$ cat src/rtl/lc3b_types.sv
// Shared LC-3b cache types, constants and writeback FSM state encoding.
// Imported by the writeback buffer and its match sub-module.
package lc3b_types;

  typedef logic [15:0]  lc3b_word;
  typedef logic [127:0] lc3b_cacheline;

  localparam int LC3B_LINE_OFFSET_BITS = 4;
  localparam int LC3B_TAG_BITS = 16 - LC3B_LINE_OFFSET_BITS;

  typedef logic [LC3B_TAG_BITS-1:0] lc3b_tag_t;

  typedef enum logic {
    WB_IDLE,
    WB_WRITE
  } lc3b_wb_state_t;

endpackage

$ cat src/rtl/l1_wb_match.sv
// Tag match over buffered lines; reports hit and index of the newest match.
// Scans oldest-to-newest so the entry closest to the tail overrides.
module l1_wb_match
  import lc3b_types::*;
#(
  parameter int DEPTH = 2,
  parameter int PW    = 1
) (
  input  lc3b_tag_t        tags_i [DEPTH],
  input  logic [DEPTH-1:0] valid_i,
  input  logic [PW-1:0]    tail_i,
  input  lc3b_tag_t        tag_i,
  output logic             hit_o,
  output logic [PW-1:0]    idx_o
);

  always_comb begin
    int j;
    logic [PW-1:0] jj;
    hit_o = 1'b0;
    idx_o = '0;
    j     = 0;
    jj    = '0;
    for (int k = DEPTH; k >= 1; k--) begin
      j  = (int'(tail_i) + DEPTH - k) % DEPTH;
      jj = PW'(j);
      if (valid_i[jj] && (tags_i[jj] == tag_i)) begin
        hit_o = 1'b1;
        idx_o = jj;
      end
    end
  end

endmodule

$ cat src/rtl/l1_writeback_buffer.sv
// In-order buffer of evicted dirty L1 lines draining to the L2 write port,
// with combinational forwarding of buffered lines to the L1 refill path.
module l1_writeback_buffer
  import lc3b_types::*;
#(
  parameter int DEPTH = 2
) (
  input  logic          clk,
  input  logic          reset_n,
  input  logic          evict_valid,
  input  lc3b_word      evict_addr,
  input  lc3b_cacheline evict_data,
  output logic          evict_ready,
  input  lc3b_word      lookup_addr,
  output logic          lookup_hit,
  output lc3b_cacheline lookup_data,
  input  logic          l2_grant,
  output logic          l2_write,
  output lc3b_word      l2_address,
  output lc3b_cacheline l2_wdata,
  input  logic          l2_resp,
  output logic          wb_empty
);

  localparam int PW = (DEPTH > 1) ? $clog2(DEPTH) : 1;
  localparam int CW = $clog2(DEPTH + 1);
  localparam int OB = LC3B_LINE_OFFSET_BITS;

  lc3b_tag_t        tags_q [DEPTH];
  lc3b_cacheline    data_q [DEPTH];
  logic [DEPTH-1:0] valid_q, valid_d;
  logic [PW-1:0]    head_q, head_d;
  logic [PW-1:0]    tail_q, tail_d;
  logic [CW-1:0]    count_q, count_d;
  lc3b_wb_state_t   state_q, state_d;

  logic          push, pop;
  logic          hit;
  logic [PW-1:0] hit_idx;
  logic          unused_lo;

  assign unused_lo = ^{evict_addr[OB-1:0], lookup_addr[OB-1:0]};

  function automatic logic [PW-1:0] ptr_inc(input logic [PW-1:0] p);
    if (p == PW'(DEPTH - 1)) return '0;
    return p + PW'(1);
  endfunction

  assign evict_ready = (count_q < CW'(DEPTH));
  assign wb_empty    = (count_q == '0);
  assign push        = evict_valid & evict_ready;
  assign pop         = (state_q == WB_WRITE) & l2_resp;

  l1_wb_match #(
    .DEPTH (DEPTH),
    .PW    (PW)
  ) u_match (
    .tags_i  (tags_q),
    .valid_i (valid_q),
    .tail_i  (tail_q),
    .tag_i   (lookup_addr[15:OB]),
    .hit_o   (hit),
    .idx_o   (hit_idx)
  );

  assign lookup_hit  = hit;
  assign lookup_data = hit ? data_q[hit_idx] : '0;

  always_comb begin
    valid_d = valid_q;
    head_d  = head_q;
    tail_d  = tail_q;
    count_d = count_q;
    if (pop) begin
      valid_d[head_q] = 1'b0;
      head_d          = ptr_inc(head_q);
    end
    if (push) begin
      valid_d[tail_q] = 1'b1;
      tail_d          = ptr_inc(tail_q);
    end
    unique case ({push, pop})
      2'b10:   count_d = count_q + CW'(1);
      2'b01:   count_d = count_q - CW'(1);
      default: count_d = count_q;
    endcase
  end

  always_comb begin
    state_d    = state_q;
    l2_write   = 1'b0;
    l2_address = '0;
    l2_wdata   = '0;
    unique case (state_q)
      WB_IDLE: begin
        if ((count_q != '0) && l2_grant) state_d = WB_WRITE;
      end
      WB_WRITE: begin
        l2_write   = 1'b1;
        l2_address = {tags_q[head_q], {OB{1'b0}}};
        l2_wdata   = data_q[head_q];
        if (l2_resp) state_d = WB_IDLE;
      end
      default: state_d = WB_IDLE;
    endcase
  end

  always_ff @(posedge clk or negedge reset_n) begin
    if (!reset_n) begin
      state_q <= WB_IDLE;
      valid_q <= '0;
      head_q  <= '0;
      tail_q  <= '0;
      count_q <= '0;
    end else begin
      state_q <= state_d;
      valid_q <= valid_d;
      head_q  <= head_d;
      tail_q  <= tail_d;
      count_q <= count_d;
    end
  end

  always_ff @(posedge clk or negedge reset_n) begin
    if (!reset_n) begin
      for (int i = 0; i < DEPTH; i++) begin
        tags_q[i] <= '0;
        data_q[i] <= '0;
      end
    end else if (push) begin
      tags_q[tail_q] <= evict_addr[15:OB];
      data_q[tail_q] <= evict_data;
    end
  end

endmodule

$ cat config.mk
export PLATFORM = ihp-sg13g2
export DESIGN_NAME = l1_writeback_buffer
export DESIGN_NICKNAME = d
export VERILOG_FILES = /design/src/rtl/lc3b_types.sv /design/src/rtl/l1_wb_match.sv /design/src/rtl/l1_writeback_buffer.sv
export SDC_FILE = /design/constraint.sdc
export NUM_CORES = 1
export LEC_CHECK = 0
export BUFFER_PORTS_ARGS = -buffer_cell sg13g2_buf_4
export CORE_AREA = 18 18 243 246
export CTS_CLUSTER_DIAMETER = 80
export DETAILED_ROUTE_END_ITERATION = 16
export DIE_AREA = 0 0 261 264
export GPL_ROUTABILITY_DRIVEN = 0
export PLACE_DENSITY = 0.88
export SLEW_MARGIN = 20
export SYNTH_ARGS = -nofsm -noshare
export SYNTH_HDL_FRONTEND = slang
export SYNTH_HIERARCHICAL = 1
export SYNTH_SLANG_ARGS = --single-unit
$ cat constraint.sdc
create_clock -name clk -period 4.1 [get_ports clk]
set_input_delay 0.205 -clock clk [delete_from_list [all_inputs] [get_ports clk]]
set_output_delay 0.205 -clock clk [all_outputs]
set_load 0.05 [all_outputs]
### Yosys cells after proc, flatten, opt, wreduce, memory -nomap -nowiden

Cells that the tools add are included.

| word-level totals | value |
|---|---|
| input bits | 165 |
| bits in registers | 287 |
| output and inout port bits | 276 |
| logic and storage cells | 104 |

| operators by class | value |
|---|---|
| bitwise operators | 11 |
| muxes and demuxes | 51 |
| $add $sub $neg | 7 |
| eq/ne operators | 4 |
| magnitude comparators | 13 |
| reductions and logical operators | 9 |

Operator list:

| cell | number |
|---|---|
| two-way mux 128 bit | 9 |
| bitwise mux 256 bit | 1 |
| demux 128 bit (select 1 bit) | 1 |
| two-way mux 12 bit | 10 |
| bitwise mux 24 bit | 1 |
| equality test 12 bit | 2 |
| two-way mux 1 bit | 21 |
| two-way mux 16 bit | 1 |
| demux 12 bit (select 1 bit) | 1 |
| >= comparator 2 bit (second input constant) | 5 |
| inverter 1 -> 2 bit | 5 |
| < comparator 1 x 2 -> 1 bit (second input constant) | 4 |
| logical AND 1 bit | 6 |
| two-way mux 2 bit | 2 |
| case mux 2 bit (2 select lines) | 1 |
| nonzero test 2 bit | 2 |
| adder 1 bit (second input constant) | 3 |
| adder 2 x 1 -> 2 bit (second input constant) | 1 |
| bitwise AND 1 bit | 2 |
| bitwise AND 2 bit | 1 |
| demux 1 bit (select 1 bit) | 2 |
| equality test 2 x 1 -> 1 bit (second input constant) | 1 |
| equality test 2 bit (second input constant) | 1 |
| >= comparator 1 bit (second input constant) | 2 |
| other kinds (9) | 10 |

### Longest topological paths before layout

Gate-level depths: netlist of the first run.

| depth | value |
|---|---|
| word-level depth | 15 |
| depth in mapped cells | 12 |
| mapped depth without buffers | 7 |

### By module

The synthesis of the first run kept the hierarchy.

Modules (own cells, without submodules):

| module | seq. area each (µm²) | area an instance (µm²) | instances | cells each |
|---|---|---|---|---|
| l1_writeback_buffer | 14059.8 | 28295.6 | 1 | 1224 |
| l1_wb_match | 0.0 | 1172.1 | 1 | 74 |

### Worst setup path after synthesis of the first run

Ideal clock, no wire load.

| timing path | value |
|---|---|
| path kind | flip-flop to output port |
| start point | register tail_q |
| end point | output port lookup_data[107] |
| arrival time | 1.832 ns |
| buffers on the path | 5 |
| slack | 2.063 ns |
| data required time | 3.895 ns |
| cell stages (with the launch flop) | 13 |
| cells stage by stage | dfrbpq_1 > buf_16 > buf_16 > mux2_2 > xnor2_1 > nand4_1 > nor4_1 > mux2_1 > buf_1 > buf_2 > buf_2 > mux2_1 > and2_1 |

| on the way | value |
|---|---|
| word-level cells in the longest chain between the ends | 15 |
| elaborated cells between the ends (all ways) | 28 |
| those cells by class | 3 x add/sub; 2 x eq/ne; 18 x mux; 3 x bitwise; 2 x reduce/logical |

RTL lines:

| element | line | source |
|---|---|---|
| start: declaration | l1_writeback_buffer.sv:33 | `logic [PW-1:0] tail_q, tail_d;` |
| start signal: assignment | l1_writeback_buffer.sv:119 | `tail_q <= tail_d;` |
| adder 1 bit (*) | l1_wb_match.sv:25 | `j = (int'(tail_i) + DEPTH - k) % DEPTH;` |
| subtractor 1 bit | l1_wb_match.sv:25 |  |
| inverter 1 -> 2 bit (implied by the code) | l1_wb_match.sv:27 | `if (valid_i[jj] && (tags_i[jj] == tag_i)) begin` |
| two-way mux 12 bit (implied by the code) (3 in series) | l1_wb_match.sv:27 |  |
| equality test 12 bit | l1_wb_match.sv:27 |  |
| logical AND 1 bit | l1_wb_match.sv:27 |  |
| two-way mux 1 bit | l1_wb_match.sv:27 |  |
| two-way mux 1 bit (*) | l1_wb_match.sv:27 |  |
| via hit_idx | l1_writeback_buffer.sv:39 | `logic [PW-1:0] hit_idx;` |
| inverter 1 -> 2 bit (implied by the code) (*) | l1_writeback_buffer.sv:67 | `assign lookup_data = hit ? data_q[hit_idx] : '0;` |
| two-way mux 128 bit (implied by the code) (*) (3 in series) | l1_writeback_buffer.sv:67 |  |
| two-way mux 128 bit (*) | l1_writeback_buffer.sv:67 |  |
| end: declaration | l1_writeback_buffer.sv:16 | `output lc3b_cacheline lookup_data,` |

Mark *: on every way through the listed nets, which the timed path passes. The rest lies on a longest branch. The select of a mux whose other input is x is not followed.

### Worst setup path in the final report of the first run

| timing path | value |
|---|---|
| start point | register tail_q |
| end point | output port lookup_data[14] |

Same word-level chain as after synthesis.

==> results of run 1 <==
## worst paths after layout
path | start | end | slack (ns)
setup / recovery | tail_q | lookup_data[14] | 0.77
hold / removal | l2_grant | state_q | 0.08
setup reg to reg | count_q[1] | data_q[147] | 2.10
hold reg to reg | valid_q[0] | valid_q[0] | 0.32
max in group asynchronous | reset_n | data_q[59] | 2.74
min in group asynchronous | reset_n | data_q[97] | 0.29
## synthesized netlist by cell type
| cell type | n | share of area (%) |
|---|---|---|
| nand4_1 | 5 | 0.18 |
| nand2_1 | 3 | 0.074 |
| buf_2 | 30 | 0.92 |
| nor4_1 | 2 | 0.074 |
| nand2b_1 | 8 | 0.25 |
| o21ai_1 | 4 | 0.12 |
| nor2b_1 | 1 | 0.031 |
| mux2_2 | 99 | 6.7 |
| buf_4 | 7 | 0.34 |
| a21o_1 | 4 | 0.17 |
| a21oi_1 | 2 | 0.062 |
| buf_8 | 18 | 1.4 |
| nor2_1 | 1 | 0.025 |
| nor2b_2 | 2 | 0.086 |
| or2_1 | 1 | 0.031 |
| nor4_2 | 1 | 0.074 |
| nand3b_1 | 1 | 0.043 |
| mux2_1 | 475 | 29 |
| nand3_1 | 1 | 0.031 |
| nor3_1 | 1 | 0.031 |
| and2_1 | 268 | 8.3 |
| xor2_1 | 3 | 0.15 |
| tielo | 1 | 0.025 |
| or3_1 | 1 | 0.043 |
| inv_1 | 3 | 0.055 |
| buf_1 | 34 | 0.84 |
| dfrbpq_1 | 287 | 48 |
| buf_16 | 12 | 1.8 |
| xnor2_1 | 23 | 1.1 |
## worst reg2reg max path, stage delays in order, from the launching register on
cell	delay (ns)
dfrbpq_1	0.23
nor2b_2	0.13
nor2b_2	0.22
buf_1	0.24
buf_1	0.24
buf_1	0.28
buf_1	0.30
mux2_2	0.24
## power groups by stage
stage | combinational (mW) | clock [mW] | sequential [mW]
3_5_place_dp | 5.46 | 0 | 6.44
6_report | 5.49 | 2.44 | 6.43
2_1_floorplan | 4.17 | 0 | 6.18
4_1_cts | 5.49 | 2.44 | 6.44
5_1_grt | 5.80 | 2.55 | 6.57
3_3_place_gp | 5.37 | 0 | 6.36
## metal layers
layer   global-route usage (%)  vias up  part of all wire [%]  wire (µm)
Metal1                       -     5858                     -          -
Metal2                    29.5     5289                    52      33900
Metal3                    20.2      153                    47      30500
Metal4                   0.178        0                   1.5        984
Metal5                       0        -                     0          0
## sequential cells by signal, indices dropped and copies added, names as in the netlist
name and cells:
valid_q 2, head_q 1, state_q 1, data_q 256
tags_q 24, count_q 2, tail_q 1
## cells in the final DEF, fill, tap and decap left out, types with 2 or more instances in the layout
cell type / n
buf_8: 12
and2_1: 268
a21o_1: 4
buf_1: 181
tielo: 4
mux2_2: 99
nor4_1: 2
xnor2_1: 23
buf_4: 429
dfrbpq_1: 287
a21oi_1: 2
xor2_1: 3
buf_16: 40
nor2b_2: 2
nand2b_1: 8
o21ai_1: 4
nand2_1: 3
nand4_1: 5
inv_1: 3
mux2_1: 475
## through the flow
step	power [mW]	std cells
global placement	11.7	1811
finish	14.4	1863
floorplan	10.4	1301
CTS	14.4	1863
detailed placement	11.9	1811
global route	14.9	1863
## area by class of cell
type                    instances  area, µm²
clock buffers                  52       2100
tie cells                       4       29.0
multi-input cells             906      13800
repair buffers                611       7550
inverters                       3       16.3
fillers                      1970      13400
flip-flops and latches        287      14100
## kinds of logic (layout without fill, tap and decap cells)
| group | count (synthesis) | count (layout) | synth area share [%] |
|---|---|---|---|
| multiplexers | 574 | 574 | 36.0 |
| AO/OA/AOI/OAI | 10 | 10 | 0.357 |
| AND/OR/NAND/NOR | 296 | 296 | 9.22 |
| other | 1 | 4 | 0.0246 |
| buffers and inverters | 104 | 666 | 5.45 |
| XOR/XNOR | 26 | 26 | 1.28 |
| flip-flops | 287 | 287 | 47.7 |
==> metrics, run 1 <==
outcome=finished, final reports clean; Psw=4.08 mW; Peak VDD IR=5980 µV; # rows=60; vias in the first global route=12551; H-tree depth=3; via count=11300; Top delay family on crit path=buffers and inverters; WP buf/inv=6; Final ANT Viol Nets=0; Worst-Margin Slew=0.286 ns; Skew-Pair Late Insertion Delay=0.30 ns; worst setup margin=0.765 ns; Max Clk Rate=0.300 GHz; Syn Area/Cell=22.7 µm²; drt pass-1 iters=4; final wirelength=65300 µm; Max Clock Skew=0.00618 ns; DRC Markers=0; vias per inst=6.07; critical path arrival=3.13 ns; Fin Hold WS=0.0834 ns; Hold Vio Cnt, Final=0; Power Dens Cells=382 nW/µm²; WP depth=13; CTS buffer count=46; Hold WC Path Type=in -> reg; CTS sink cnt=287; area of the die=68900 µm²; Core Footprint=50900 µm²; Final nets=2024; sw frac=28.4%; layout cell share with drive strength beyond 1=31.3%; CTS tree=built; Port Buffers=428; number of diodes=0; Reg power frac=44.8%; CP Max Fanout=8; P_leak=1230 nW; placed inst area=35400 µm²; DPL Wire Length=53500 µm; CTS Hold Bufs=0; maximum clock insertion buffer count=3; Synth warnings=4; most used cell, CP=buf_1; Logic pwr share=38.2%; RSZ-0062 raised after global routing=no; Power Internal=10.3 mW; CP Cell Sequence=buf_1 > buf_1 > mux2_2 > xnor2_1 > nand4_1 > nor4_1 > mux2_1 > buf_4 > buf_1 > buf_1 > mux2_1 > and2_1 > buf_4; # Post-CTS Setup Buffers=0; synthesized instance count=1298; largest net degree at the start of global routing=9; distinct cell type count after synthesis=29; startpoint types=flop; critical path class=reg -> out; Root Driver=buf_8; Slew headroom=88.6%; pre-CTS setup slack=1.12 ns; max-fanout violation count=0; Initial Utilization=57.8%; Crit. End Element=output pin; post-synthesis sequential area ratio=47.7%; final setup vio count=0; Largest stage delay, worst path=0.30 ns; worst r2r path cells=7; DR iter-0 viols=558; Final Slew Violations=0; Die X=261 µm; post-route design area=37500 µm²; post-CTS sizing=0; Area Growth Syn to Fin=27.4%; tapcell count=0; Hold Path Depth=3; #FFs+latches synth=287; total track usage=12.2%; max_cap viols=0; overflow left after global routing=0; setup_tns=0 ns; critical path's slowest cell=buf_1; IO Pins=441; Period Utilization, post-route=81.3%; Critical Path RT=3.89 ns; clock slew at reported path FFs=0.03 ns; antenna violations before repair=0; Netlist Area Pre-Place=29500 µm²; clock power share=17.0%; DR WL/cell=35.1 µm; chip height=264 µm; Final min period=3.33 ns; first-pass GRT wire length=97300 µm; Post-Route Utilization=73.7%
Power figures use the tool's default switching activity.
==> run 2: changes to the inputs <==
ABC_AREA = 1   (was not set)
CORE_AREA = 18 18 261 264   (was 18 18 243 246)
DIE_AREA = 0 0 279 282   (was 0 0 261 264)
PLACE_DENSITY = 0.79   (was 0.88)
clock period = 2.85 ns   (was 4.1 ns; I/O delays follow)
==> run 2 against run 1 <==
  * Global-route usage shrank 0.41 points
  * Utilization shrank 9.7 points
  * Via count grew 44%
  * Critical path depth grew 3
  * Highest routed layer is now Metal5
  * Worst hold slack lost 0.054 ns
  * Largest power group unchanged
  * Die area grew 14%
  * Combinational power grew 36%
  * Sequential share of layout area is essentially flat
  * Clock skew grew 0.0011 ns
  * First-iteration DRC count grew 110%
==> metrics, run 2 <==
critical path's slowest cell=dfrbpq_2; most used cell, CP=buf_1; pre-CTS setup slack=0.383 ns; Slew headroom=85.3%; total track usage=11.8%; Netlist Area Pre-Place=28600 µm²; Syn Area/Cell=13.9 µm²; CP Max Fanout=8; Largest Register=data_q; area leader, netlist=dfrbpq_1; Final Slew Violations=0; Crit. End Element=output pin; number of diodes=0; Post-Route Utilization=64.0%; Critical Path RT=2.71 ns; post-synth top area share=49.2%; outcome=finished, final reports clean; filler cell count=2908; DR iter-0 viols=1145; Period Utilization, post-route=91.2%; max_cap viols=0; Max Clk Rate=0.385 GHz; vias per inst=6.07; Core Footprint=58600 µm²; Top delay family on crit path=buffers and inverters; DR WL/cell=27.5 µm; Final min period=2.60 ns; # rows=64; top cells by area, synth=dfrbpq_1 49%, o21ai_1 18%, nand2_1 10%, a21oi_1 8.6%, inv_1 5.7%; drt pass-1 iters=5; P_leak=1630 nW; Port Buffers=428; Final ANT Viol Nets=0; CTS tree=built; overflow left after global routing=0; max-fanout violation count=0; Fin Hold WS=0.0292 ns; layout cell share with drive strength beyond 1=19.2%; #FFs+latches synth=287; most frequent cells in the layout=556 x o21ai_1, 430 x buf_4, 402 x nand2_1; tapcell count=0; clock slew at reported path FFs=0.03 ns; first-pass GRT wire length=111000 µm; Die X=279 µm; XOR/XNOR share of the synthesized area=0.356%; largest family of logic cells by synthesized area=compound AO/OA/AOI/OAI gates; IO Pins=441; via count=16238; Synth warnings=4; final setup vio count=0; # Post-CTS Setup Buffers=0; CP Cell Sequence=inv_4 > buf_1 > buf_2 > nand2_1 > nand3_1 > nand2_1 > nor2_1 > nand3_1 > nor2b_1 > a21o_1 > buf_4 > buf_1 > buf_1 > o21ai_1 > a21oi_1 > buf_4; Overall Power=19.8 mW; Skew-Pair Late Insertion Delay=0.31 ns; antenna violations before repair=0; Worst-Margin Slew=0.368 ns; RSZ-0062 raised after global routing=no; Power Dens Cells=529 nW/µm²; synthesized instance count=2051; WP buf/inv=7; Hold Vio Cnt, Final=0; Compound-Gate Fraction of Synth Area=26.3%; max reg flops=256; post-synthesis sequential area ratio=49.2%; Largest stage delay, worst path=0.22 ns; simple-gate share of the synthesized area=12.1%; vias in the first global route=15861; final wirelength=73500 µm; Initial Utilization=48.7%; Peak VDD IR=11800 µV; distinct cell type count after synthesis=25; chip height=282 µm; DPL Wire Length=60500 µm; Root Driver=buf_8; worst setup margin=0.250 ns; mux share of post-synthesis cell area=0%; Max Clock Skew=0.00731 ns; CTS buffer count=46; top-count cell post-synth=o21ai_1; H-tree depth=3; CTS sink cnt=287; largest net degree at the start of global routing=9; Final nets=2835; Area Growth Syn to Fin=31.4%; DRC Markers=0; maximum clock insertion buffer count=3; startpoint types=flop; critical path class=reg -> out; critical path arrival=2.46 ns; Synth Flop Type=dfrbpq_1; Largest regs=data_q (256), tags_q (24); area of the die=78700 µm²; setup_tns=0 ns; Hold WC Path Type=in -> reg; Post-synth top cells=556 x o21ai_1, 402 x nand2_1, 298 x inv_1, 287 x dfrbpq_1, 271 x a21oi_1; most common cell after layout, fill and taps aside=o21ai_1
## run 2: logic make-up after synthesis
family                 Yosys count
flip-flops                     287
buffers and inverters          462
AO/OA/AOI/OAI                  829
XOR/XNOR                         7
AND/OR/NAND/NOR                465
other                            1
## run 2: routing by layer
layer | share of wire, % | wire [µm] | track usage (%)
Metal3 | 47 | 34700 | 19.9
Metal5 | 0.21 | 157 | 0.0616
Metal2 | 48 | 35500 | 27.7
Metal4 | 4.2 | 3120 | 0.264
## run 2: path summary, 6_finish.rpt
kind / start / to / slack (ns) / cells after the start
max in group asynchronous: reset_n / data_q[215] / 1.79 / 5
worst min-delay path: evict_data[92] / data_q[92] / 0.03 / 3
worst max-delay path: tail_q / lookup_data[34] / 0.25 / 16
min in group asynchronous: reset_n / data_q[176] / 0.18 / 2
worst max register to register: count_q[1] / data_q[151] / 1.29 / 7
worst min register to register: data_q[193] / data_q[193] / 0.29 / 2
## run 2: repair_timing
item                                    in CTS  in global routing
endpoints found under the hold margin        6                  4
hold buffers                                 6                  3
endpoints found under the setup margin       0                117
gates resized for setup                      0                 12
## run 2: cell type report
| cell class | count | area, µm² | area share (%) |
|---|---|---|---|
| Clock buffer | 50 | 2070 | 5.52 |
| Clock inverter | 3 | 18.1 | 0.0483 |
| Inverter | 301 | 1650 | 4.39 |
| Multi-Input combinational cell | 1301 | 11100 | 29.5 |
| Sequential cell | 287 | 14100 | 37.5 |
| Tie cell | 4 | 29.0 | 0.0773 |
| Timing Repair Buffer | 729 | 8620 | 23.0 |
## run 2: worst min-delay path, stage by stage
cell and delay, ns:
buf_4 0.06, inv_1 0.04, o21ai_1 0.06
## run 2: metrics by stage
stage               std cells  cell area, µm²
floorplan                2054           28600
global placement         2613           35300
detailed placement       2613           35300
CTS                      2672           37500
global route             2675           37500
finish                   2675           37500
## run 2: where the power goes
group	switching, mW	internal [mW]	total [mW]
Clock	1.19	2.32	3.51
Sequential	0.941	7.95	8.89
Combinational	4.95	2.50	7.45
==> run 3: changes to the inputs <==
CORE_AREA = 18 18 250 276   (was 18 18 261 264)
DIE_AREA = 0 0 268 294   (was 0 0 279 282)
==> run 3 against run 2 <==
  * First-iteration DRC count shrank 1.9%
  * Critical path type unchanged
  * Register-to-register slack gained 0.02 ns
  * Non-clock buffer count grew 10
  * Maximum frequency grew 0.86%
  * Global-route usage grew 0.18 points
  * Critical path depth grew 2
==> metrics, run 3 (synthesized netlist as in run 2, its figures left out) <==
Initial Utilization=48.0%; vias per inst=6.08; max reg flops=256; Critical Path RT=2.71 ns; startpoint types=flop; Area Growth Syn to Fin=31.4%; # rows=68; first-pass GRT wire length=112000 µm; final setup vio count=0; vias in the first global route=15967; total track usage=12.0%; Peak VDD IR=11400 µV; Final Slew Violations=0; Largest Register=data_q; Final min period=2.58 ns; drt pass-1 iters=4; Period Utilization, post-route=90.4%; max-fanout violation count=0; CTS sink cnt=287; Final ANT Viol Nets=0; Largest regs=data_q (256), tags_q (24); P_leak=1680 nW; maximum clock insertion buffer count=3; DRC Markers=0; Max Clock Skew=0.00625 ns; Slew headroom=89.1%; overflow left after global routing=0; final wirelength=74000 µm; DR WL/cell=27.6 µm; CTS buffer count=45; Core Footprint=59500 µm²; Port Buffers=428; layout cell share with drive strength beyond 1=19.1%; critical path arrival=2.44 ns; CTS tree=built; IO Pins=441; Max Clk Rate=0.388 GHz; most frequent cells in the layout=556 x o21ai_1, 432 x buf_4, 402 x nand2_1; H-tree depth=3; most common cell after layout, fill and taps aside=o21ai_1; CP Max Fanout=8; Hold WC Path Type=in -> reg; Worst-Margin Slew=0.272 ns; Skew-Pair Late Insertion Delay=0.30 ns; Hold Path Depth=3; DR iter-0 viols=1123; Hold Vio Cnt, Final=0; Crit. End Element=output pin; chip height=294 µm; max_cap viols=0; RSZ-0062 raised after global routing=no; clock slew at reported path FFs=0.03 ns; tapcell count=0; worst r2r path cells=8; setup_tns=0 ns; critical path class=reg -> out; Overall Power=19.8 mW; outcome=finished, final reports clean; largest net degree at the start of global routing=9; area of the die=78800 µm²; Power Dens Cells=526 nW/µm²; Root Driver=buf_8; antenna violations before repair=0; via count=16319; Die X=268 µm; Final nets=2844; number of diodes=0; DPL Wire Length=60900 µm
-- run 3: changes by cell type in the layout (fill, tap and decap cells not counted), sizes merged --
cell and delta:
dlygate4sd3 +3, inv -2, buf +6
-- run 3: layer usage --
metal / vias up / wire length [µm] / track usage, %
Metal1: 8153 / - / -
Metal2: 7583 / 35900 / 28.8
Metal3: 575 / 34900 / 20.0
Metal4: 8 / 3210 / 0.266
Metal5: - / 29 / 0
-- run 3: worst paths after layout --
check / slack (ns) / from / to
min: 0.03 / evict_data[3] / data_q[3]
min in group asynchronous: 0.20 / reset_n / data_q[126]
max: 0.27 / tail_q / lookup_data[2]
max in group asynchronous: 1.85 / reset_n / data_q[101]
min reg2reg: 0.29 / data_q[223] / data_q[223]
max reg2reg: 1.31 / count_q[1] / data_q[234]
-- run 3: timing repair --
item | in CTS | in global routing
gates cloned | 0 | 0
endpoints found under the setup margin | 23 | 100
endpoints found under the hold margin | 11 | 2
hold buffers | 10 | 2
resized for setup | 2 | 7
setup buffers | 0 | 0
-- run 3: through the flow --
stage | cells | area [µm²] | hold slack (ns) | setup slack, ns | util [%]
2_1_floorplan | 2054 | 28600 | 0.240 | 0.826 | -
3_3_place_gp | 2619 | 35300 | 0.277 | 0.501 | 59.3
3_5_place_dp | 2620 | 35300 | 0.281 | 0.194 | 59.4
4_1_cts | 2680 | 37500 | 0.000649 | 0.0374 | 63.1
5_1_grt | 2682 | 37500 | 0.000788 | 0.00951 | 63.1
6_report | 2682 | 37500 | 0.0334 | 0.272 | 63.1
-- run 3: final cells by class --
type,count,area (µm²)
inverter,301,1650
clock inverter,1,5.44
timing repair buffer,739,8690
multi-input combinational,1301,11100
fill,2989,21900
tie,4,29.0
clock buffer,49,2030
sequential,287,14100
-- run 3: power by group --
part           switching (mW)  total [mW]  internal [mW]
combinational            4.97        7.46           2.49
sequential              0.900        8.85           7.95
clock                    1.17        3.44           2.26
-- run 3: worst max-delay path, cell delays in order, from the launching register on --
cell,delay (ns)
dfrbpq_2,0.25
buf_1,0.14
buf_1,0.16
nand2_1,0.09
nand2_1,0.05
nand2_1,0.05
nand2_1,0.05
nand3_1,0.10
nor2_1,0.08
nand2_1,0.08
nand3_1,0.06
nand2_1,0.09
inv_1,0.08
buf_4,0.15
buf_1,0.18
buf_1,0.18
o21ai_1,0.08
a21oi_1,0.10
buf_4,0.15
